[src/rtl/select_arbiter.sv]
// select_arbiter
// Round-robin arbiter for the shared 4-way one-hot select resource. One
// requester owns the resource at a time. The owner keeps it until it pulses
// its done bit or drops its req bit. A fixed one-cycle idle bubble separates
// consecutive owners, so the downstream decode is always clean between them.
//
// Optional feature macro: ARB_TIMEOUT_EN
//   defined   - an 8-bit tenure counter forces a release after MAX_HOLD
//               grant cycles, and preempt pulses for that forced release.
//   undefined - no counter is built and preempt is tied to 0.
//
// Ports
//   clk           rising-edge clock
//   reset         synchronous, active-high reset
//   req[3:0]      level request per requester, held until done
//   done[3:0]     one-cycle release pulse per requester
//   grant_valid   a requester currently owns the resource
//   grant_idx     owner index (0 when not valid)
//   grant_onehot  [0:3]; bit grant_idx set when valid (idx 0 -> 4'b1000)
//   preempt       one-cycle pulse after a tenure-limit release
module select_arbiter #(
   parameter int WIDTH    = 2,
   parameter int MAX_HOLD = 16
) (
   input  logic             clk,
   input  logic             reset,
   input  logic [3:0]       req,
   input  logic [3:0]       done,
   output logic             grant_valid,
   output logic [WIDTH-1:0] grant_idx,
   output logic [0:3]       grant_onehot,
   output logic             preempt
);

   typedef enum logic {IDLE, GRANT} state_t;

   state_t           state_reg, state_next;
   logic             valid_reg, valid_next;
   logic [WIDTH-1:0] idx_reg, idx_next;
   logic [WIDTH-1:0] last_reg, last_next;
   logic [0:3]       onehot_reg, onehot_next;

   logic [WIDTH-1:0] pick;
   logic [WIDTH-1:0] cand;
   logic             pick_found;
   logic             release_vol;
   logic             timeout;

`ifdef ARB_TIMEOUT_EN
   localparam logic [7:0] HOLD_LIMIT = 8'(MAX_HOLD);

   logic [7:0] count_reg, count_next;
   logic       preempt_reg, preempt_next;

   assign timeout = (state_reg == GRANT) && (count_reg == HOLD_LIMIT);
   assign preempt = preempt_reg;
`else
   assign timeout = 1'b0;
   assign preempt = 1'b0;
`endif

   // Round-robin search: start just after the previous owner, so the previous
   // owner is always considered last.
   always_comb begin
      pick       = '0;
      cand       = '0;
      pick_found = 1'b0;
      for (int off = 1; off <= 4; off++) begin
         cand = last_reg + off[WIDTH-1:0];
         if (!pick_found && req[cand]) begin
            pick       = cand;
            pick_found = 1'b1;
         end
      end
   end

   // Only the owner's done/req bits matter while granted.
   assign release_vol = done[idx_reg] | ~req[idx_reg];

   always_comb begin
      state_next   = state_reg;
      valid_next   = valid_reg;
      idx_next     = idx_reg;
      last_next    = last_reg;
`ifdef ARB_TIMEOUT_EN
      count_next   = count_reg;
      preempt_next = 1'b0;
`endif
      case (state_reg)
         IDLE: begin
            if (pick_found) begin
               state_next = GRANT;
               valid_next = 1'b1;
               idx_next   = pick;
               last_next  = pick;
`ifdef ARB_TIMEOUT_EN
               count_next = 8'd1;
`endif
            end else begin
               valid_next = 1'b0;
               idx_next   = '0;
            end
         end
         GRANT: begin
            if (release_vol || timeout) begin
               // Always pass through IDLE: this is the one-cycle bubble.
               state_next = IDLE;
               valid_next = 1'b0;
               idx_next   = '0;
`ifdef ARB_TIMEOUT_EN
               // A voluntary release in the same cycle wins over the timeout.
               preempt_next = ~release_vol;
`endif
            end else begin
`ifdef ARB_TIMEOUT_EN
               count_next = count_reg + 8'd1;
`endif
            end
         end
         default: begin
            state_next = IDLE;
            valid_next = 1'b0;
            idx_next   = '0;
         end
      endcase
   end

   // Decode the registered one-hot from the next owner so it lines up with
   // grant_idx in the same cycle.
   genvar gi;
   generate
      for (gi = 0; gi < 4; gi++) begin : g_onehot
         assign onehot_next[gi] = valid_next && (idx_next == WIDTH'(gi));
      end
   endgenerate

   always_ff @(posedge clk) begin
      if (reset) begin
         state_reg  <= IDLE;
         valid_reg  <= 1'b0;
         idx_reg    <= '0;
         last_reg   <= '1;
         onehot_reg <= '0;
      end else begin
         state_reg  <= state_next;
         valid_reg  <= valid_next;
         idx_reg    <= idx_next;
         last_reg   <= last_next;
         onehot_reg <= onehot_next;
      end
   end

`ifdef ARB_TIMEOUT_EN
   always_ff @(posedge clk) begin
      if (reset) begin
         count_reg   <= 8'd0;
         preempt_reg <= 1'b0;
      end else begin
         count_reg   <= count_next;
         preempt_reg <= preempt_next;
      end
   end
`endif

   assign grant_valid  = valid_reg;
   assign grant_idx    = idx_reg;
   assign grant_onehot = onehot_reg;

endmodule

[config.mk]
export PLATFORM = asap7
export DESIGN_NAME = select_arbiter
export DESIGN_NICKNAME = d
export VERILOG_FILES = /design/src/rtl/select_arbiter.sv
export SDC_FILE = /design/constraint.sdc
export NUM_CORES = 1
export LEC_CHECK = 0
export BUFFER_PORTS_ARGS = -buffer_cell BUFx2_ASAP7_75t_R
export CELL_PAD_IN_SITES_DETAIL_PLACEMENT = 1
export CELL_PAD_IN_SITES_GLOBAL_PLACEMENT = 1
export CORE_UTILIZATION = 36
export CORNER = TC
export DETAILED_ROUTE_END_ITERATION = 7
export GPL_TIMING_DRIVEN = 0
export PLACE_DENSITY_LB_ADDON = 0.1
export SLEW_MARGIN = 20
export SYNTH_ARGS = -nofsm -noshare
export SYNTH_HDL_FRONTEND = slang
export SYNTH_SLANG_ARGS = --single-unit
[constraint.sdc]
# times in ps, capacitances in fF
create_clock -name clk -period 390 [get_ports clk]
set_clock_uncertainty 5 [all_clocks]
set_input_delay 39 -clock clk [delete_from_list [all_inputs] [get_ports clk]]
set_output_delay 39 -clock clk [all_outputs]
set_load 1 [all_outputs]
==> impl_results.md, run 1 <==
- Seq cells post-synth: 10
- 1st-iter DRT viols: 15
- Die area: 45.3 um2
- Library cells used by synthesis: 22
- Max reg flops: 4
- CTS H-tree lvls: 1
- Power per cell area: 7890 nW/um2
- Fin crit share: 0.630
- Synth Net Count: 79
- Critical R2R Launch: grant_idx[0]
- Combinational family with the most area after synthesis: simple AND/OR/NAND/NOR gates
- GRT overflow: 0
- Relative slew slack: 0.829
- DP Wirelength: 119 um
- Primary FF master, synth: DFFHQNx1
- Vias in the first global route: 669
- Clock latency at the later pin of the worst-skew pair: 39 ps
- Worst Tran Pin Value: 54.7 ps
- Slew Viols, Final: 0
- GPL Wtd Cong: 0.465
- DR DRC count: 0
- Xor/xnor cell area share of the yosys netlist: 0
- Sequential cell area: 2.92 um2
- Share of layout cells above drive strength 1: 0.461
- Num Clock Sinks: 10
- Hold buffer count at cts: 0
- Setup violators final: 0
- Hold Crit Class: in2reg
- Max Root-Sink Buffers: 2
- Fin nets: 100
- Root Buffer: BUFx2
- Share of synthesized registers carrying an async set or reset: 0
- Path depth of the worst reg2reg path: 6
- R2R setup slack: 144 ps
- Largest net degree at the start of global routing: 7
- Buf/Inv on CP: 1
- Die height: 6.73 um
- CP arrival: 277 ps
- Drt pass-1 iters: 2
- Multi-input logic area: 4.14 um2
- Crit Path Class: reg2reg
- Num CTS Buffers: 3
- Synthesized cell area: 8.05 um2
- Post-route ant nets: 0
- CORE AREA: 21.6 um2
- CP required: 421 ps
- Adder-cell share of the synthesized area: 0
- WL final: 143 um
- Final core utilization: 0.489
- Crit path top cell by count: AO32x1
- Crit Path Max Fanout: 5
- Leak: 0.00823 uW
- Setup bufs post-CTS: 0
- Filler cell count: 169
- P&R area growth vs syn: 31.0%
- Fin crit period: 246 ps
- VDD IR max: 2.72 mV
- Hold path start: reset
- Outcome: completed
- Hold Path Sink: last_reg[0]
- Simple-gate share of the synthesized area: 0.270
- Routed WL per cell: 1.16 um
- Global-route wire length before repair: 254 um
- Crit start category: register
- Post-synthesis cell count: 69
- ANT cells: 0
- Initial core utilization: 0.373
- Fmax achieved: 4070 MHz
- Slowest cell on the critical path: DFFHQNx1
- Fin. Hold Viols: 0
- Synth Warn #: 1
- Crit path cell chain: AND2x2 > AO32x1 > AO32x1 > AO22x2 > BUFx6f > AND3x2
- RSZ-0062 raised after global routing: false
- Total of max-cap violations: 0
- Critical path endpoint category: register
- CP top delay family: compound AO/OA/AOI/OAI gates
- I/O pin count: 18
- Reg clk slew, reported paths: 19 ps
- Design area: 10.5 um2
- DIE WIDTH: 6.73 um
- R2R Path End: grant_onehot[2]
- TritonCTS clock tree: done
- Maximum single-stage delay on the critical path: 67 ps
- Vias post-DR: 647
- TNS Setup: 0 ps
- Syn avg cell area: 0.117 um2
- Post-place instance area: 10.2 um2
- Sequential cell area fraction in the yosys report: 0.362
- Total GRT Usage: 0.0457
- IO buf count: 16
- Hold-critical path depth: 2
- Post-synthesis compound-gate area fraction: 0.245
- Row count: 17
- PostCTS Resize Cnt: 0
- Via density: 5.26
-- kinds of logic (layout without fill, tap and decap cells) --
group | after synthesis | after routing
simple gates | 24 | 24
buf+inv | 18 | 38
compound gates | 16 | 16
flops | 10 | 10
other cells | 1 | 1
-- per-stage QoR --
step           hold WS (ps)  power [uW]  setup WS, ps  std cells
3_5_place_dp           67.0        61.6           146        119
6_report               22.5        83.2           144        123
5_1_grt                22.0        86.1           138        123
3_3_place_gp           67.5        61.6           146        119
2_1_floorplan          43.6        55.6           155         69
4_1_cts                22.1        83.6           145        123
-- cell usage after synthesis (2+ instances only) --
cell / number / area, um2
OAI21x1: 3 / 0.350
AO32x1: 2 / 0.233
AND3x1: 2 / 0.175
DFFHQNx1: 10 / 2.92
AND3x2: 4 / 0.408
OA211x2: 2 / 0.233
AO221x1: 2 / 0.292
OA21x2: 3 / 0.306
AO22x1: 2 / 0.262
OR3x1: 3 / 0.262
INVx1: 15 / 0.656
AND2x2: 6 / 0.525
NOR2x1: 5 / 0.437
OR2x2: 2 / 0.175
-- final cells by class --
class | count | share of cell area
tie cells | 1 | 0.00415
inverters | 16 | 0.0692
clock buffers | 4 | 0.0318
repair buffers | 16 | 0.111
well taps | 34 | 0.0941
multi-input cells | 40 | 0.393
plain buffers | 2 | 0.0207
flip-flops and latches | 10 | 0.277
-- layer usage --
layer	wire length, um	vias to the layer above	global-route usage	share of wire
M2	58	335	0.0956	0.41
M4	16	12	0.0321	0.11
M7	0	-	0	0
M6	0	0	0	0
M5	10	0	0.0229	0.070
M1	-	267	-	-
M3	58	33	0.0769	0.41
-- power breakdown --
part	total, uW	internal (uW)	switching [uW]
Sequential	37.5	34.6	2.89
Combinational	22.9	12.2	10.7
Clock	22.8	12.5	10.2
-- layout by cell type (no fill, tap or decap), drive strengths merged --
| cell type | count |
|---|---|
| AND2 | 6 |
| AO32 | 2 |
| AO22 | 3 |
| AND3 | 6 |
| OR3 | 3 |
| NAND2 | 1 |
| OR2 | 2 |
| OA21 | 3 |
| DFFHQN | 10 |
| OR4 | 1 |
| AO221 | 2 |
| NOR2 | 5 |
| TIELO | 1 |
| AOI22 | 1 |
| BUF | 22 |
| OAI21 | 3 |
| INV | 16 |
| OA211 | 2 |
-- worst register-to-register path: stages (launching register included) --
cell	delay (ps)
DFFHQNx1	67
AND2x2	31
AO32x1	30
AO32x1	40
AO22x2	33
BUFx6f	19
AND3x2	18
-- worst max-delay path by stage --
stage          depth (start not counted)  slack [ps]         start              end
2_1_floorplan                          6         155  grant_idx[0]  grant_onehot[0]
3_5_place_dp                           6         146  grant_idx[0]  grant_onehot[0]
4_1_cts                                6         145  grant_idx[0]  grant_onehot[2]
6_report                               6         144  grant_idx[0]  grant_onehot[2]
3_3_place_gp                           6         146  grant_idx[0]  grant_onehot[2]
5_1_grt                                6         138  grant_idx[0]  grant_onehot[2]
No activity file was read; power rests on OpenSTA's default activity.
==> inputs of run 2 (changes only) <==
- CORE_UTILIZATION: 36 -> 34
- clock period: 390 -> 200 ps (I/O delays scaled with it)
==> run 2 against run 1 <==
Against the previous run: the run now ends with setup timing unresolved; worst setup slack worse by 170 ps; fmax up 7.0%; via count up 0.15%; wire length up 15%; flip-flop and latch count unchanged.
==> impl_results.md, run 2 (synthesis results as in run 1) <==
- Commonest non-fill, non-tap cell in the layout: BUFx2
- Int Pwr: 119 uW
- Switching Share: 0.290
- CP required: 223 ps
- Fin crit period: 229 ps
- Largest net degree at the start of global routing: 7
- 1st-iter DRT viols: 12
- WL final: 165 um
- Share of layout cells above drive strength 1: 0.495
- CORE AREA: 22.1 um2
- IO buf count: 16
- Post-route worst setup slack: -29.4 ps
- Die height: 6.87 um
- Routed length on M2: 76 um
- Num CTS Buffers: 3
- Routed WL per cell: 1.30 um
- PostCTS Resize Cnt: 0
- R2R Path End: grant_onehot[2]
- Total GRT Usage: 0.0494
- Power per cell area: 15400 nW/um2
- Initial core utilization: 0.365
- Seq pwr share: 0.432
- Hold buffer count at cts: 0
- Path depth of the worst reg2reg path: 5
- Reg clk slew, reported paths: 20 ps
- Vias post-DR: 648
- Crit start category: register
- Critical path endpoint category: register
- Critical R2R Launch: grant_idx[0]
- Hold Crit Class: in2reg
- Global-route wire length before repair: 297 um
- Fin nets: 104
- Num Clock Sinks: 10
- Vias in the first global route: 699
- Die area: 47.1 um2
- Clock share of power: 0.269
- I/O pin count: 18
- DIE WIDTH: 6.87 um
- GRT overflow: 0
- Fmax achieved: 4360 MHz
- Crit Path Class: reg2reg
- Placed insts: 119
- Clock latency at the later pin of the worst-skew pair: 39 ps
- Crit path capture: grant_onehot[2]
- Slew Viols, Final: 0
- Comb power frac: 0.299
- Row count: 17
- VDD IR max: 3.87 mV
- Critical path origin: grant_idx[0]
- Most frequent cells in the layout: 20 x BUFx2, 14 x INVx1, 10 x DFFHQNx1, 6 x AND2x2
- TritonCTS clock tree: done
- CP arrival: 253 ps
- Fin crit share: 1.15
- Max Root-Sink Buffers: 2
- Drt pass-1 iters: 2
- Relative slew slack: 0.835
- Outcome: finished, violations left
- RSZ-0062 raised after global routing: true
- M4 WL: 12 um
- Post-route ant nets: 0
- R2R setup slack: -29 ps
- Setup violators final: 7
- Leak: 0.00868 uW
- Max reg flops: 4
- GPL Wtd Cong: 0.468
- ANT cells: 0
- Total of max-cap violations: 0
- Worst Tran Pin Value: 52.9 ps
- P&R area growth vs syn: 34.8%
- CTS H-tree lvls: 1
- Fin. Hold Viols: 0
- Via density: 5.10
- M3 wire len: 67 um
- Failing checks: setup timing
- Placement Setup Slack: -42.7 ps
- Sw Pwr: 48.6 uW
- Root Buffer: BUFx2
- DP Wirelength: 133 um
- Final non-filler cell total: 127
- Crit Path Max Fanout: 4
- DR DRC count: 0
==> run 2: critical path, stage by stage, from the launching register on <==
cell      delay, ps
DFFHQNx1         65
AND2x2           29
AO32x1           28
AO32x1           40
AOI22x1          20
AND3x2           31
==> run 2: through the flow <==
stage | total power, uW | hold slack, ps | cell area (um2) | TNS, ps | utilization
2_1_floorplan | 109 | 24.6 | 8.06 | -190 | -
3_3_place_gp | 120 | 46.4 | 10.2 | -254 | 0.463
3_5_place_dp | 121 | 46.7 | 10.2 | -259 | 0.463
4_1_cts | 166 | 0.671 | 10.7 | -205 | 0.484
5_1_grt | 174 | 0.835 | 10.8 | -222 | 0.492
6_report | 167 | 1.20 | 10.8 | -167 | 0.492
==> run 2: layout make-up <==
| type | instances | area [um2] |
|---|---|---|
| fillers | 166 | 11.2 |
| plain buffers | 1 | 0.0729 |
| flip-flops and latches | 10 | 2.92 |
| repair buffers | 21 | 1.60 |
| well taps | 34 | 0.991 |
| tie cells | 1 | 0.0437 |
| multi-input cells | 40 | 4.14 |
| inverters | 16 | 0.744 |
| clock buffers | 4 | 0.335 |
==> run 2: worst min-delay path by stage <==
stage | startpoint | endpoint | slack [ps] | cells past startpoint
global placement | reset | last_reg[0] | 46 | 2
global route | reset | last_reg[0] | 0.8 | 2
detailed placement | reset | last_reg[0] | 47 | 2
finish | reset | last_reg[0] | 1 | 2
CTS | reset | last_reg[0] | 0.7 | 2
floorplan | reset | last_reg[0] | 25 | 1
==> run 2: routing by layer <==
metal	track usage	part of all wire	vias to the layer above
M1	-	-	275
M2	0.111	0.46	342
M3	0.0819	0.41	22
M4	0.0232	0.073	9
M5	0.0289	0.055	0
M6	0	0	0
M7	0	0	-
==> run 2: what timing repair did <==
item                       CTS  global route
setup endpoints to repair   10            10
pin swaps                    7             7
cloned                       0             0
setup buffers                3             2
==> run 2: power by group through the flow <==
stage	logic (uW)	registers [uW]	clock network, uW
after global placement	44.8	75.6	0
after detailed placement	45.1	75.8	0
after global routing	53.2	72.8	48.0
final	50.0	72.4	45.1
after floorplan	33.6	74.9	0
after CTS	48.1	72.5	45.6
==> inputs of run 3 (changes only) <==
- SETUP_SLACK_MARGIN: default -> 15.0
==> run 3 against run 2 <==
Against the previous run: sequential power shrank 0.6%; clock power grew 4%; the flow still finishes with violations (setup timing); register-to-register slack lost 13 ps; die area is the same; largest cell class unchanged; global-route usage shrank 0.11 points; cell count grew 1.6%; utilization grew 0.99 points; total power grew 2.2%; critical path depth grew 1; fmax shrank 5.4%; worst setup slack lost 13 ps; sequential share of layout area shrank 0.53 points.
==> impl_results.md, run 3 (synthesis results as in run 1) <==
- Outcome: finished, violations left
- Failing checks: setup timing
- Crit Path Class: reg2reg
- DIE WIDTH: 6.87 um
- Die height: 6.87 um
- Post-route ant nets: 0
- Num Clock Sinks: 10
- Num CTS Buffers: 3
- Row count: 17
- Commonest non-fill, non-tap cell in the layout: BUFx2
- M3 wire len: 78 um
- GRT overflow: 0
- Setup violators final: 7
- Crit Path Max Fanout: 5
- Buf/Inv on CP: 1
- Routed length on M2: 73 um
- Fin crit period: 243 ps
- 1st-iter DRT viols: 6
- I/O pin count: 18
- CORE AREA: 22.1 um2
- VDD IR max: 4.35 mV
- Total GRT Usage: 0.0483
- Switching Share: 0.297
- CTS H-tree lvls: 1
- Design area: 11.1 um2
- P&R area growth vs syn: 37.5%
- Fin nets: 106
- Hold Crit Class: in2reg
- M4 WL: 14 um
- Comb power frac: 0.305
- Crit path top cell by count: AO32x1
- Vias post-DR: 671
- CP required: 233 ps
- CP top delay family: compound AO/OA/AOI/OAI gates
- Initial core utilization: 0.365
- Crit start category: register
- Hold_ws: 17.2 ps
- Relative slew slack: 0.843
- Clock latency at the later pin of the worst-skew pair: 41 ps
- Sw Pwr: 50.8 uW
- Final non-filler cell total: 129
- Reg clk slew, reported paths: 22 ps
- Maximum single-stage delay on the critical path: 65 ps
- Max reg flops: 4
- PostCTS Resize Cnt: 0
- GPL Wtd Cong: 0.468
- Share of layout cells above drive strength 1: 0.505
- Largest net degree at the start of global routing: 7
- Vias in the first global route: 692
- DR DRC count: 0
- Via density: 5.20
- Root Buffer: BUFx2
- Placed insts: 119
- Int Pwr: 120 uW
- CP arrival: 275 ps
- Leak: 0.00897 uW
- Placement Setup Slack: -45.9 ps
- Clock share of power: 0.274
- Slowest cell on the critical path: DFFHQNx1
- Drt pass-1 iters: 2
- Max Root-Sink Buffers: 2
- IO buf count: 16
- Fin crit share: 1.21
- Critical path endpoint category: register
- Crit path cell chain: AND2x2 > AO32x1 > AO32x1 > AO22x2 > BUFx6f > AND3x2
- R2R setup slack: -43 ps
- Power per cell area: 15500 nW/um2
- Overall power: 171 uW
- DP Wirelength: 139 um
- Post-route worst setup slack: -42.6 ps
- Most frequent cells in the layout: 21 x BUFx2, 14 x INVx1, 10 x DFFHQNx1, 6 x AND2x2
- Seq pwr share: 0.421
- ANT cells: 0
- Slew Viols, Final: 0
- Post-place instance area: 10.2 um2
- Global-route wire length before repair: 293 um
- Routed WL per cell: 1.33 um
- TritonCTS clock tree: done
- WL final: 172 um
- Total of max-cap violations: 0
- Worst Tran Pin Value: 50.3 ps
- Die area: 47.1 um2
- RSZ-0062 raised after global routing: true
- Fmax achieved: 4120 MHz
- Fin. Hold Viols: 0
==> run 3: changes by cell type in the layout (fill, tap and decap cells not counted) <==
cell    previous run  this run
BUFx2             20        21
BUFx6f             0         1
==> run 3: worst paths after layout <==
kind / startpoint / end / depth (start not counted)
setup / recovery: grant_idx[0] / grant_onehot[2] / 6
hold / removal: reset / last_reg[0] / 3
hold reg to reg: last_reg[0] / last_reg[0] / 2
setup reg to reg: grant_idx[0] / grant_onehot[2] / 6
==> run 3: repair_timing <==
item,4_1_cts,5_1_grt
hold buffers,0,1
setup buffers,4,1
pin swaps,1,0
setup endpoints to repair,10,10
endpoints found under the hold margin,0,1
==> run 3: layer usage <==
layer | share of wire | up-vias | track usage
M1 | - | 279 | -
M6 | 0 | 0 | 0
M3 | 0.45 | 32 | 0.0917
M7 | 0 | - | 0
M5 | 0.035 | 0 | 0.0166
M4 | 0.081 | 9 | 0.0232
M2 | 0.42 | 351 | 0.105
==> run 3: final cells by class <==
cell class / count / area [um2]
tap: 34 / 0.991
fill: 181 / 11.0
clock buffer: 4 / 0.335
timing repair buffer: 22 / 1.68
inverter: 16 / 0.744
tie: 1 / 0.0437
multi-input combinational: 40 / 4.14
sequential: 10 / 2.92
buffer: 2 / 0.219
==> run 3: power by group through the flow <==
| stage | sequential, uW | combinational, uW | clock, uW |
|---|---|---|---|
| final | 72.0 | 52.3 | 46.9 |
| after global routing | 72.3 | 55.2 | 49.2 |
| after CTS | 72.2 | 50.9 | 46.7 |
| after detailed placement | 75.8 | 45.1 | 0 |
| after global placement | 75.6 | 44.8 | 0 |
| after floorplan | 74.9 | 33.7 | 0 |
==> run 3: tightest hold or removal path: cells and delay by family <==
kind	cells	cell delay (ps)
buf+inv	2	35
compound gates	1	22
==> run 3: stage by stage <==
stage,setup TNS [ps],utilization
final,-244,0.502
after detailed placement,-275,0.463
after global routing,-289,0.502
after CTS,-244,0.494
after floorplan,-189,-
after global placement,-261,0.463
